--- src/rtl/vdc_vram_arbiter_if.sv ---
// vdc_vram_arbiter_if: requester handshake plus VRAM pin bundle for the VDC VRAM arbiter.
interface vdc_vram_arbiter_if;
  logic        active;
  logic [3:0]  req;
  logic [3:0]  we;
  logic [63:0] addr;
  logic [63:0] wdata;
  logic [3:0]  ack;
  logic [15:0] rdata;
  logic [15:0] MA;
  logic        MRD_n;
  logic        MWR_n;
  logic [15:0] DO;
  logic [15:0] DI;
  logic        busy;
  modport slave (
    input  active, req, we, addr, wdata, DI,
    output ack, rdata, MA, MRD_n, MWR_n, DO, busy
  );
  modport master (
    output active, req, we, addr, wdata, DI,
    input  ack, rdata, MA, MRD_n, MWR_n, DO, busy
  );
endinterface

--- src/rtl/vdc_vram_arbiter.sv ---
// vdc_vram_arbiter: three-clock VRAM access sequencer for bg/spr/cpu/dma with phase priority
// and a CPU starvation guard.
module vdc_vram_arbiter #(
  parameter int STARVE_LIMIT = 4
) (
  input logic               clock,
  input logic               reset_N,
  vdc_vram_arbiter_if.slave bus
);
  typedef enum logic [1:0] {S_ARB, S_DATA, S_DONE} state_t;
  state_t      state, state_nx;
  logic [1:0]  win, pick;
  logic        wr, starve, grant;
  logic [2:0]  cpu_wait;
  logic [15:0] ma_q, do_q, rdata_q;
  assign starve = bus.req[2] && cpu_wait == 3'(STARVE_LIMIT);
  assign grant  = state == S_ARB && |bus.req;
  // Active display favours the fetch engines; blanking favours the CPU and DMA.
  always_comb
    pick = starve ? 2'd2 :
           bus.active ? (bus.req[0] ? 2'd0 : bus.req[1] ? 2'd1 : bus.req[2] ? 2'd2 : 2'd3) :
                        (bus.req[2] ? 2'd2 : bus.req[3] ? 2'd3 : bus.req[1] ? 2'd1 : 2'd0);
  always_ff @(posedge clock or negedge reset_N)
    if (!reset_N) state <= S_ARB;
    else          state <= state_nx;
  always_comb
    state_nx = state == S_ARB  ? (|bus.req ? S_DATA : S_ARB) :
               state == S_DATA ? S_DONE : S_ARB;
  always_ff @(posedge clock or negedge reset_N)
    if (!reset_N) begin
      win      <= 2'd0;
      wr       <= 1'b0;
      ma_q     <= 16'd0;
      do_q     <= 16'd0;
      rdata_q  <= 16'd0;
      cpu_wait <= 3'd0;
    end else begin
      if (grant) begin
        win  <= pick;
        wr   <= pick[1] & bus.we[pick];
        ma_q <= bus.addr[{pick, 4'b0} +: 16];
        do_q <= bus.wdata[{pick, 4'b0} +: 16];
      end
      if (state == S_DATA && !wr) rdata_q <= bus.DI;
      if (!bus.req[2])
        cpu_wait <= 3'd0;
      else if (grant)
        cpu_wait <= pick == 2'd2 ? 3'd0 : cpu_wait == 3'(STARVE_LIMIT) ? cpu_wait : cpu_wait + 3'd1;
    end
  // Strobes and ack decode straight from state so reset releases them immediately.
  always_comb begin
    bus.busy  = state != S_ARB;
    bus.MRD_n = !(state == S_DATA && !wr);
    bus.MWR_n = !(state == S_DATA && wr);
    bus.ack   = state == S_DONE ? 4'b1 << win : 4'b0;
  end
  assign bus.MA    = ma_q;
  assign bus.DO    = do_q;
  assign bus.rdata = rdata_q;
endmodule

--- src/flat_wrapper.sv ---
// flat-port wrapper written by rule: the top's interface ports become plain ports
module vdc_vram_arbiter_flat 
#(
  parameter int STARVE_LIMIT = 4
)
  (clock, reset_N, bus_active, bus_req, bus_we, bus_addr, bus_wdata, bus_DI, bus_ack, bus_rdata, bus_MA, bus_MRD_n, bus_MWR_n, bus_DO, bus_busy);
  vdc_vram_arbiter_if bus_i ();
  input logic clock;
  input logic reset_N;
  input wire logic [$bits(bus_i.active)-1:0] bus_active;
  input wire logic [$bits(bus_i.req)-1:0] bus_req;
  input wire logic [$bits(bus_i.we)-1:0] bus_we;
  input wire logic [$bits(bus_i.addr)-1:0] bus_addr;
  input wire logic [$bits(bus_i.wdata)-1:0] bus_wdata;
  input wire logic [$bits(bus_i.DI)-1:0] bus_DI;
  output wire logic [$bits(bus_i.ack)-1:0] bus_ack;
  output wire logic [$bits(bus_i.rdata)-1:0] bus_rdata;
  output wire logic [$bits(bus_i.MA)-1:0] bus_MA;
  output wire logic [$bits(bus_i.MRD_n)-1:0] bus_MRD_n;
  output wire logic [$bits(bus_i.MWR_n)-1:0] bus_MWR_n;
  output wire logic [$bits(bus_i.DO)-1:0] bus_DO;
  output wire logic [$bits(bus_i.busy)-1:0] bus_busy;
  assign bus_i.active = bus_active;
  assign bus_i.req = bus_req;
  assign bus_i.we = bus_we;
  assign bus_i.addr = bus_addr;
  assign bus_i.wdata = bus_wdata;
  assign bus_i.DI = bus_DI;
  assign bus_ack = bus_i.ack;
  assign bus_rdata = bus_i.rdata;
  assign bus_MA = bus_i.MA;
  assign bus_MRD_n = bus_i.MRD_n;
  assign bus_MWR_n = bus_i.MWR_n;
  assign bus_DO = bus_i.DO;
  assign bus_busy = bus_i.busy;
  vdc_vram_arbiter #(.STARVE_LIMIT(STARVE_LIMIT)) u_core (.clock(clock), .reset_N(reset_N), .bus(bus_i));
endmodule
--- config.mk ---
export PLATFORM = asap7
export DESIGN_NAME = vdc_vram_arbiter_flat
export DESIGN_NICKNAME = d
export VERILOG_FILES = /design/src/rtl/vdc_vram_arbiter_if.sv /design/src/rtl/vdc_vram_arbiter.sv /design/src/flat_wrapper.sv
export SDC_FILE = /design/constraint.sdc
export NUM_CORES = 1
export LEC_CHECK = 0
export BUFFER_PORTS_ARGS = -buffer_cell BUFx2_ASAP7_75t_R
export CAP_MARGIN = 40
export CELL_PAD_IN_SITES_DETAIL_PLACEMENT = 1
export CELL_PAD_IN_SITES_GLOBAL_PLACEMENT = 2
export CORE_ASPECT_RATIO = 2
export CORE_MARGIN = 1.2
export CORE_UTILIZATION = 29
export CORNER = TC
export CTS_BUF_LIST = BUFx4_ASAP7_75t_R BUFx8_ASAP7_75t_R BUFx16f_ASAP7_75t_R
export CTS_CLUSTER_DIAMETER = 15
export DETAILED_ROUTE_END_ITERATION = 16
export HOLD_SLACK_MARGIN = 15.0
export PLACE_DENSITY_LB_ADDON = 0.1
export SYNTH_ARGS = -nofsm -noshare
export SYNTH_HDL_FRONTEND = slang
export SYNTH_SLANG_ARGS = --single-unit
--- constraint.sdc ---
# times in ps, capacitances in fF
create_clock -name clock -period 290 [get_ports clock]
set_clock_uncertainty 5 [all_clocks]
set_input_delay 58 -clock clock [delete_from_list [all_inputs] [get_ports clock]]
set_output_delay 58 -clock clock [all_outputs]
set_load 5 [all_outputs]
==> results of run 1 <==
cell usage after synthesis, types with 6 or more instances:
master / count
DFFASRHQNx1: 56
BUFx2: 26
AO32x1: 21
OR4x1: 12
OAI21x1: 10
AND4x1: 24
AOI211x1: 10
AO21x1: 42
AO221x1: 21
AOI221x1: 10
AND2x2: 43
INVx1: 60
OA21x2: 15
BUFx3: 6
path summary, 6_finish.rpt:
kind,from,to,slack [ps]
max in group asynchronous,reset_N,u_core.cpu_wait[1]$_DFFE_PN0P_,153
worst min-delay path,bus_wdata[42],u_core.bus.DO[10]$_DFFE_PN0P_,16
min in group asynchronous,reset_N,u_core.bus.rdata[1]$_DFFE_PN0P_,30
worst min register to register,u_core.bus.MA[1]$_DFFE_PN0P_,u_core.bus.MA[1]$_DFFE_PN0P_,54
worst max-delay path,u_core.state[1]$_DFF_PN0_,bus_ack[3],2
worst max register to register,u_core.cpu_wait[1]$_DFFE_PN0P_,u_core.bus.DO[5]$_DFFE_PN0P_,8
what timing repair did:
action                     4_1_cts  5_1_grt
pin swaps                        1        3
hold buffers                    24        0
hold endpoints to repair        32        0
setup buffers                    6        3
resized for setup                6        5
setup endpoints to repair        7       10
cloned                           0        0
power by group through the flow:
stage	logic, mW	clock network [mW]	registers, mW
floorplan	0.625	0	0.431
CTS	0.933	0.118	0.430
global placement	0.862	0	0.443
finish	0.923	0.113	0.429
global route	0.969	0.124	0.436
detailed placement	0.870	0	0.445
cells by family (layout without fill, tap and decap cells):
| logic type | after synthesis | in the layout |
|---|---|---|
| compound gates | 137 | 137 |
| simple gates | 100 | 100 |
| buf+inv | 97 | 332 |
| flops | 56 | 56 |
| xor+xnor | 2 | 2 |
| other cells | 1 | 56 |
stage by stage:
| stage | std cells | utilization [%] | hold slack (ps) |
|---|---|---|---|
| after floorplan | 448 | - | 31.8 |
| after global placement | 785 | 41.7 | 52.0 |
| after detailed placement | 785 | 41.7 | 54.7 |
| after CTS | 823 | 43.4 | 17.4 |
| after global routing | 823 | 43.7 | 15.2 |
| final | 823 | 43.7 | 16.0 |
worst min-delay path, cell delays in order:
cell and delay [ps]:
BUFx2 16, OAI21x1 13, AOI221x1 14
state kept, by name, summed over array words and instances (netlist names):
register,count
u_core.win,2
u_core.bus.MA,16
u_core.wr,1
u_core.cpu_wait,3
u_core.bus.DO,16
u_core.state,2
u_core.bus.rdata,16
cell type report:
type                       count  share of cell area, %
clock buffer                   5                  0.647
clock inverter                 3                  0.277
inverter                      62                   3.53
multi-input combinational    239                   34.0
sequential                    56                   26.9
tap                          140                   5.18
tie                           56                   3.11
timing repair buffer         262                   26.4
cells in the final DEF, fill, tap and decap left out, drive strengths merged, types with 2 or more instances in the layout:
| master | instances |
|---|---|
| AND3 | 5 |
| AO221 | 21 |
| AOI211 | 10 |
| AO21 | 42 |
| OR2 | 2 |
| AND4 | 24 |
| BUF | 267 |
| OA21 | 15 |
| DFFASRHQN | 56 |
| OA211 | 2 |
| OR4 | 13 |
| AND2 | 44 |
| NOR2 | 4 |
| AO22 | 2 |
| AO32 | 21 |
| TIEHI | 56 |
| OR3 | 4 |
| NAND2 | 2 |
| AOI221 | 10 |
| AOI22 | 3 |
| XNOR2 | 2 |
| INV | 65 |
| OAI21 | 10 |
metal layers:
layer | vias to the layer above | share of wire [%] | global-route usage [%]
M1 | 1944 | - | -
M2 | 2754 | 33 | 15.9
M3 | 299 | 51 | 20.1
M4 | 103 | 8.0 | 3.44
M5 | 0 | 8.3 | 4.70
M6 | 0 | 0 | 0
M7 | - | 0 | 0
==> metrics.txt, run 1 <==
status completed; Final min period around 290 ps; PD cells 18600 nW/um^2; first-pass GRT wire length 2970 um; area of the multi-input gates around 27 sq um; peak per-stage delay on the critical path 68 ps; Switching Fraction 44.2%; largest net degree at the start of global routing 36; routed length on M4 157 um; Starting Density 29.7%; Placement Setup Slack -5.55 ps; TritonCTS clock tree done; leakage power around 55 nW; Synth Cell Area 53.6 sq um; adder-cell share of the synthesized area 0%; post-synthesis compound-gate area fraction 31.2%; Final Hold Fails 0; simple-gate share of the synthesized area 18.0%; Slew @ Worst Pin 108 ps; combinational share of power around 63%; period utilization 99.2%; Main synth FF type DFFASRHQNx1; post-DP HPWL 1550 um; core area 181 sq um; Design Area, Final 78.9 sq um; WP data arrival 225 ps; largest family of logic cells by synthesized area compound AO/OA/AOI/OAI gates; crit start category flip-flop; GRT Util Overall 9.08%; post-synthesis sequential area ratio 39.6%; switching pwr 647 uW; WL M2 641 um; Final Power 1.46 mW; area leader, netlist DFFASRHQNx1; M3 routed WL 1000 um; DR iter-0 viols 116; Clock Path Buffers 2; drt pass-1 iters 3; worst-path fanout max 4; Power Internal 818 uW; synthesized flop and latch total 56; RSZ-0062 raised after global routing yes; Via density a little over 6; Worst Path Buf+Inv 3; die height 21.6 um; top cells by area, synth DFFASRHQNx1 (40%), AND2x2 (7.0%), AO21x1 (6.9%); critical path's top delay family flip-flops; port bufs about 210; Register Area 21.2 sq um; io pins 210; worst min path class in -> reg; Fin Setup TNS 0 ps; xor/xnor cell area share of the yosys netlist 0.598%; Area after DPL between 70 and 80 sq um; Remaining DRCs 0; row cnt 70; Async SR Flop Fraction 100%; Placer Congestion 0.547; worst r2r path cells 8; Hold Path Depth 3; share of cells above drive strength 1 49.9%; library cells used by synthesis 32; clock slew at reported path FFs approximately 32 ps; peak supply drop 0.00450 V; fin nets around 840; clk sinks 56; Worst path depth 4; layout filler cell count 1287; CP cell instances BUFx3 -> OR4x1 -> INVx1 -> BUFx3; slew margin rel. between 60% and 70%; number of global-route vias before repair 5492; WL/cell 2.39 um; Seq pwr share 29.3%; Post-DRT Antenna Nets 0; Mapped Cells about 400; Yosys top cell area share 39.6%; via total after detailed routing roughly 5000; CP max stage cell DFFASRHQNx1; Clock Latency Late Sink 61 ps; final WL 1970 um; Syn Area/Cell 0.136 sq um; fmax 3470 MHz; DIE AREA 260 sq um; CP Class reg -> out; final setup fails 0; Root Driver BUFx4; Final Max Tran Viols 0; max cap viols 0; CP required approximately 230 ps; Clk pwr share 7.7%; CP dominant cell by count BUFx3; DIE WIDTH 12.0 um; GRT overflow 0; Crit. End Element output port; Syn. warnings 1; final worst slack 2.21 ps; antenna diode count 0; H-tree Lvls 2; CTS Buf Count 5; P&R area growth vs syn 47.2%
(Power assumes the default switching activity.)
==> run 2, diff against run 1 <==
--- a/config.mk
+++ b/config.mk
@@ -18,6 +18,7 @@
 export DETAILED_ROUTE_END_ITERATION = 16
 export HOLD_SLACK_MARGIN = 15.0
 export PLACE_DENSITY_LB_ADDON = 0.1
+export SETUP_SLACK_MARGIN = 10.0
 export SYNTH_ARGS = -nofsm -noshare
 export SYNTH_HDL_FRONTEND = slang
 export SYNTH_SLANG_ARGS = --single-unit
==> run 2 against run 1 <==
The run now ends with setup timing unresolved; core utilization up 0.31 points; via count up 1.2%; hold slack better by 1.7 ps; die area unchanged; global-route usage down 0.20 points; power down 0.61%; count of clock-buffer cells in the layout unchanged; sequential power about the same; sequential share of layout area down 0.19 points; flip-flop and latch count unchanged; critical path depth unchanged; largest cell class unchanged; largest power group unchanged; highest routed layer unchanged.
==> metrics.txt, run 2 (synthesis results as in run 1) <==
status finished with violations (was completed); violated checks setup timing; CP required 227 ps (about the same); DIE AREA 260 sq um (unchanged); Final min period 292 ps (was 288 ps); core area 181 sq um (unchanged); critical path's top delay family flip-flops (unchanged); Crit. End Element output port (unchanged); period utilization 101% (was 99.2%); gr busiest metal M3 (unchanged); TritonCTS clock tree done (unchanged); share of cells above drive strength 1 50.7% (was 49.9%); RSZ-0062 raised after global routing yes (unchanged); Final Max Tran Viols 0 (unchanged); final worst slack -1.73 ps (was 2.21 ps); commonest non-fill, non-tap cell in the layout BUFx2 (unchanged); Slew @ Worst Pin 70.7 ps (was 108 ps); Clk pwr share 8.1% (was 7.7%); CP cell instances INVx1 -> AND2x2 -> AND3x1 -> BUFx3 (was BUFx3 -> OR4x1 -> INVx1 -> BUFx3); CTS Buf Count 5 (unchanged); GRT overflow 0 (unchanged); layout filler cell count 1263 (was 1287); drt pass-1 iters 4 (was 3); DIE WIDTH 12.0 um (unchanged); first-pass GRT wire length 2910 um (was 2970 um); Area after DPL 75.5 sq um (was 75.4 sq um); worst min path class in -> reg (unchanged); clk sinks 56 (unchanged); crit start category flip-flop (unchanged); DR iter-0 viols 166 (was 116); Via density 6.23 (was 6.20); Fin Setup TNS -4.59 ps (was 0 ps); Clock Latency Late Sink 62 ps (was 61 ps); row cnt 70 (unchanged); routed length on M4 176 um (was 157 um); Final Hold Fails 0 (unchanged); antenna diode count 0 (unchanged); final setup fails 3 (was 0); grt M2 use 15.9% (about the same); WL/cell 2.38 um (was 2.39 um); port bufs 207 (unchanged); peak supply drop 0.00437 V (was 0.00450 V); Seq pwr share 29.4% (was 29.3%); M3 routed WL 1010 um (was 1000 um); worst-path fanout max 3 (was 4); Worst Path Buf+Inv 2 (was 3); Starting Density 29.7% (unchanged); Power Internal 811 uW (was 818 uW); Remaining DRCs 0 (unchanged); slew margin rel. 77.9% (was 66.4%); max cap viols 0 (unchanged); CP Class reg -> out (unchanged); fmax 3430 MHz (was 3470 MHz); fin nets 843 (was 837); area of the multi-input gates 26.8 sq um (about the same); Register Area 21.2 sq um (unchanged); WL M2 649 um (was 641 um); P&R area growth vs syn 48.2% (was 47.2%); Switching Fraction 44.3% (was 44.2%); clock slew at reported path FFs 33 ps (was 32 ps); Clock Path Buffers 2 (unchanged); M3 Usage GRT 19.6% (was 20.1%); post-DP HPWL 1520 um (was 1550 um); GR Util M4 3.75% (was 3.44%); largest net degree at the start of global routing 33 (was 36); via total after detailed routing 5161 (was 5100); io pins 210 (unchanged); most frequent cells in the layout BUFx2 (223), INVx1 (59), DFFASRHQNx1 (56), TIEHIx1 (56), AND2x2 (43) (was BUFx2 (221), INVx1 (59), DFFASRHQNx1 (56), TIEHIx1 (56), AND2x2 (43)); WP data arrival 229 ps (was 225 ps); GRT Util Overall 8.88% (was 9.08%); CP max stage cell DFFASRHQNx1 (unchanged); leakage power 55.6 nW (was 54.8 nW); PD cells 18300 nW/um^2 (was 18600 nW/um^2); peak per-stage delay on the critical path 73 ps (was 68 ps); die height 21.6 um (unchanged); Post-DRT Antenna Nets 0 (unchanged); Placer Congestion 0.548 (was 0.547); Root Driver BUFx4 (unchanged); H-tree Lvls 2 (unchanged); switching pwr 645 uW (was 647 uW); number of global-route vias before repair 5326 (was 5492); Design Area, Final 79.4 sq um (was 78.9 sq um); combinational share of power 62.5% (was 63.0%); Final Power 1.46 mW (about the same); final WL 1970 um (about the same)
## run 2: cell types whose count changed in the layout (fill, tap and decap cells not counted), sizes merged
cell / previous run / this run
BUF: 267 / 273
## run 2: layer usage
layer / vias to the layer above / share of wire, %
M7: - / 0
M6: 0 / 0
M5: 0 / 6.8
M4: 103 / 8.9
M3: 309 / 51
M2: 2793 / 33
M1: 1956 / -
## run 2: worst paths after layout
| kind | startpoint | endpoint | slack, ps | cells past startpoint |
|---|---|---|---|---|
| min reg2reg | u_core.bus.MA[1]$_DFFE_PN0P_ | u_core.bus.MA[1]$_DFFE_PN0P_ | 52 | 1 |
| min | bus_addr[31] | u_core.bus.MA[15]$_DFFE_PN0P_ | 18 | 3 |
| max in group asynchronous | reset_N | u_core.cpu_wait[0]$_DFFE_PN0P_ | 190 | 4 |
| max reg2reg | u_core.cpu_wait[0]$_DFFE_PN0P_ | u_core.bus.DO[8]$_DFFE_PN0P_ | 19 | 6 |
| max | u_core.state[1]$_DFF_PN0_ | bus_ack[2] | -2 | 4 |
| min in group asynchronous | reset_N | u_core.cpu_wait[2]$_DFFE_PN0P_ | 22 | 3 |
## run 2: worst min-delay path, cell delays in order
cell and delay (ps):
BUFx2 16, AOI211x1 16, AOI221x1 13
## run 2: final cells by class
| class | instances | share of cell area, % |
|---|---|---|
| multi-input cells | 239 | 33.7 |
| well taps | 140 | 5.14 |
| flip-flops and latches | 56 | 26.7 |
| inverters | 62 | 3.51 |
| repair buffers | 268 | 26.8 |
| clock inverters | 3 | 0.349 |
| clock buffers | 5 | 0.642 |
| tie cells | 56 | 3.08 |
## run 2: timing repair
item                       CTS  global route
pin swaps                    3             8
setup buffers                6             3
cloned                       0             2
hold endpoints to repair    31             0
setup endpoints to repair   10            31
hold buffers                23             0
resized for setup           10            11
## run 2: stage by stage
stage / hold slack, ps / setup WS (ps) / utilization, % / instances
floorplan: 31.8 / 15.3 / - / 448
global placement: 52.1 / -3.95 / 41.8 / 787
detailed placement: 54.1 / -3.72 / 41.8 / 787
CTS: 15.2 / -2.78 / 43.6 / 824
global route: 15.3 / -10.3 / 44.0 / 829
finish: 17.7 / -1.73 / 44.0 / 829
## run 2: power by group through the flow
stage          Combinational (mW)  Clock (mW)  Sequential (mW)
2_1_floorplan               0.627           0            0.431
3_3_place_gp                0.860           0            0.444
3_5_place_dp                0.866           0            0.445
4_1_cts                     0.908       0.124            0.429
5_1_grt                     0.956       0.130            0.434
6_report                    0.910       0.118            0.428
==> run 3, diff against run 2 <==
--- a/config.mk
+++ b/config.mk
@@ -9,7 +9,7 @@
 export CAP_MARGIN = 40
 export CELL_PAD_IN_SITES_DETAIL_PLACEMENT = 1
 export CELL_PAD_IN_SITES_GLOBAL_PLACEMENT = 2
-export CORE_ASPECT_RATIO = 2
+export CORE_ASPECT_RATIO = 0.7
 export CORE_MARGIN = 1.2
 export CORE_UTILIZATION = 29
 export CORNER = TC
==> run 3 against run 2 <==
The flow now finishes without violations; wire length down 4.9%; first-iteration DRC count up 7.8%; sequential power about the same; clock power about the same; setup slack better by 2.6 ps; register-to-register slack worse by 2 ps; hold slack worse by 0.18 ps; maximum frequency up 0.88%; count of clock-buffer cells in the layout up 1; critical path type unchanged; critical endpoint is now bus_ack[1]; largest cell class unchanged.
==> metrics.txt, run 3 (synthesis results as in run 1) <==
status completed (was finished with violations); H-tree Lvls 2 (unchanged); Clock Path Buffers 2 (unchanged); CP required 227 ps (about the same); final WL 1870 um (was 1970 um); Final Hold Fails 0 (unchanged); drt pass-1 iters 4 (unchanged); clk sinks 56 (unchanged); Via density 6.90 (was 6.23); grt M2 use 20.5% (was 15.9%); end-of-flow core utilization 43.1% (was 44.0%); TritonCTS clock tree done (unchanged); GRT Util Overall 8.62% (was 8.88%); Crit. End Element output port (unchanged); Min Hold Slack 17.5 ps (was 17.7 ps); crit start category flip-flop (unchanged); final worst slack 0.830 ps (was -1.73 ps); M3 Usage GRT 14.7% (was 19.6%); Clk pwr share 8.2% (was 8.1%); peak supply drop 0.00728 V (was 0.00437 V); Post-DRT Antenna Nets 0 (unchanged); worst min path class in -> reg (unchanged); P&R area growth vs syn 44.3% (was 48.2%); core area 179 sq um (was 181 sq um); gr busiest metal M2 (was M3); RSZ-0062 raised after global routing yes (unchanged); share of cells above drive strength 1 50.7% (about the same); Starting Density 29.9% (was 29.7%); row cnt 41 (was 70); period utilization 99.7% (was 101%); fin nets 840 (was 843); most frequent cells in the layout BUFx2 (221), INVx1 (58), DFFASRHQNx1 (56), TIEHIx1 (56), AND2x2 (43) (was BUFx2 (223), INVx1 (59), DFFASRHQNx1 (56), TIEHIx1 (56), AND2x2 (43)); WL/cell 2.44 um (was 2.38 um); WP data arrival 226 ps (was 229 ps); GR Util M4 3.19% (was 3.75%); slew margin rel. 74.6% (was 77.9%); Final Max Tran Viols 0 (unchanged); first-pass GRT wire length 2810 um (was 2910 um); clock slew at reported path FFs 32 ps (was 33 ps); fmax 3460 MHz (was 3430 MHz); Placement Setup Slack -1.50 ps (was -3.72 ps); io pins 210 (unchanged); Seq pwr share 29.4% (about the same); DR iter-0 viols 179 (was 166); largest net degree at the start of global routing 43 (was 33); commonest non-fill, non-tap cell in the layout BUFx2 (unchanged); post-DP HPWL 1460 um (was 1520 um); GRT overflow 0 (unchanged); max cap viols 0 (unchanged); die height 13.8 um (was 21.6 um); Clock Latency Late Sink 62 ps (about the same); PD cells 18800 nW/um^2 (was 18300 nW/um^2); Remaining DRCs 0 (unchanged); Root Driver BUFx4 (unchanged); CP Class reg -> out (unchanged); combinational share of power 62.4% (was 62.5%); final setup fails 0 (was 3); Switching Fraction 44.1% (was 44.3%); Power Internal 814 uW (was 811 uW); R2R Setup Slk 16 ps (was 19 ps); number of global-route vias before repair 5140 (was 5326); Placer Congestion 0.575 (was 0.548); Final min period 289 ps (was 292 ps); port bufs 207 (unchanged); via total after detailed routing 5301 (was 5161); Slew @ Worst Pin 81.2 ps (was 70.7 ps); CTS Buf Count 5 (unchanged); antenna diode count 0 (unchanged); DIE WIDTH 18.6 um (was 12.0 um); leakage power 55.1 nW (was 55.6 nW); switching pwr 642 uW (was 645 uW); DIE AREA 257 sq um (was 260 sq um); worst-path fanout max 3 (unchanged)
==> run 3: cell types whose count changed in the layout (fill, tap and decap cells not counted), moves of 2 or more <==
cell,delta
BUFx2,-2
BUFx3,+6
BUFx6f,-6
INVx4,-2
BUFx4f,-2
==> run 3: final cells by class <==
type	instances	area [sq um]
fill	1270	102
multi-input combinational	239	26.8
sequential	56	21.2
timing repair buffer	265	20.8
inverter	62	2.80
tie	56	2.45
tap	82	2.39
clock buffer	6	0.612
clock inverter	2	0.190
==> run 3: power by group through the flow <==
stage | Clock (mW) | Sequential, mW | Combinational [mW]
floorplan | 0 | 0.431 | 0.627
global placement | 0 | 0.443 | 0.857
detailed placement | 0 | 0.444 | 0.861
CTS | 0.124 | 0.428 | 0.900
global route | 0.129 | 0.435 | 0.955
finish | 0.120 | 0.428 | 0.909
==> run 3: what timing repair did <==
| action | in CTS | in global routing |
|---|---|---|
| setup buffers | 5 | 3 |
| hold buffers | 20 | 0 |
| hold endpoints to repair | 24 | 0 |
| pin swaps | 1 | 9 |
| resized for setup | 9 | 7 |
| endpoints found under the setup margin | 7 | 24 |
==> run 3: worst max-delay path, cell delays in order (launching register included) <==
cell and delay (ps):
DFFASRHQNx1 71, INVx1 17, AND2x2 24, AND3x1 26
BUFx3 24
==> run 3: per-layer routing <==
metal	vias up	wire length, um
M2	2852	763
M5	2	152
M4	140	184
M3	357	772
M6	0	0
M1	1950	-
M7	-	0
==> run 3: worst paths after layout <==
| kind | from | endpoint | cells past startpoint |
|---|---|---|---|
| min reg2reg | u_core.bus.MA[1]$_DFFE_PN0P_ | u_core.bus.MA[1]$_DFFE_PN0P_ | 1 |
| min | bus_wdata[43] | u_core.bus.DO[11]$_DFFE_PN0P_ | 3 |
| max reg2reg | u_core.cpu_wait[1]$_DFFE_PN0P_ | u_core.bus.DO[0]$_DFFE_PN0P_ | 6 |
| max in group asynchronous | reset_N | u_core.bus.DO[15]$_DFFE_PN0P_ | 3 |
| min in group asynchronous | reset_N | u_core.bus.MA[12]$_DFFE_PN0P_ | 3 |
| max | u_core.state[1]$_DFF_PN0_ | bus_ack[1] | 4 |
==> run 3: metrics by stage <==
step	cells	cell area [sq um]	TNS [ps]	power, mW
3_5_place_dp	732	73.9	-2.15	1.31
2_1_floorplan	448	56.0	0	1.06
5_1_grt	768	77.3	-49.8	1.52
4_1_cts	765	76.8	-16.8	1.45
3_3_place_gp	732	73.9	0	1.30
6_report	768	77.3	0	1.46
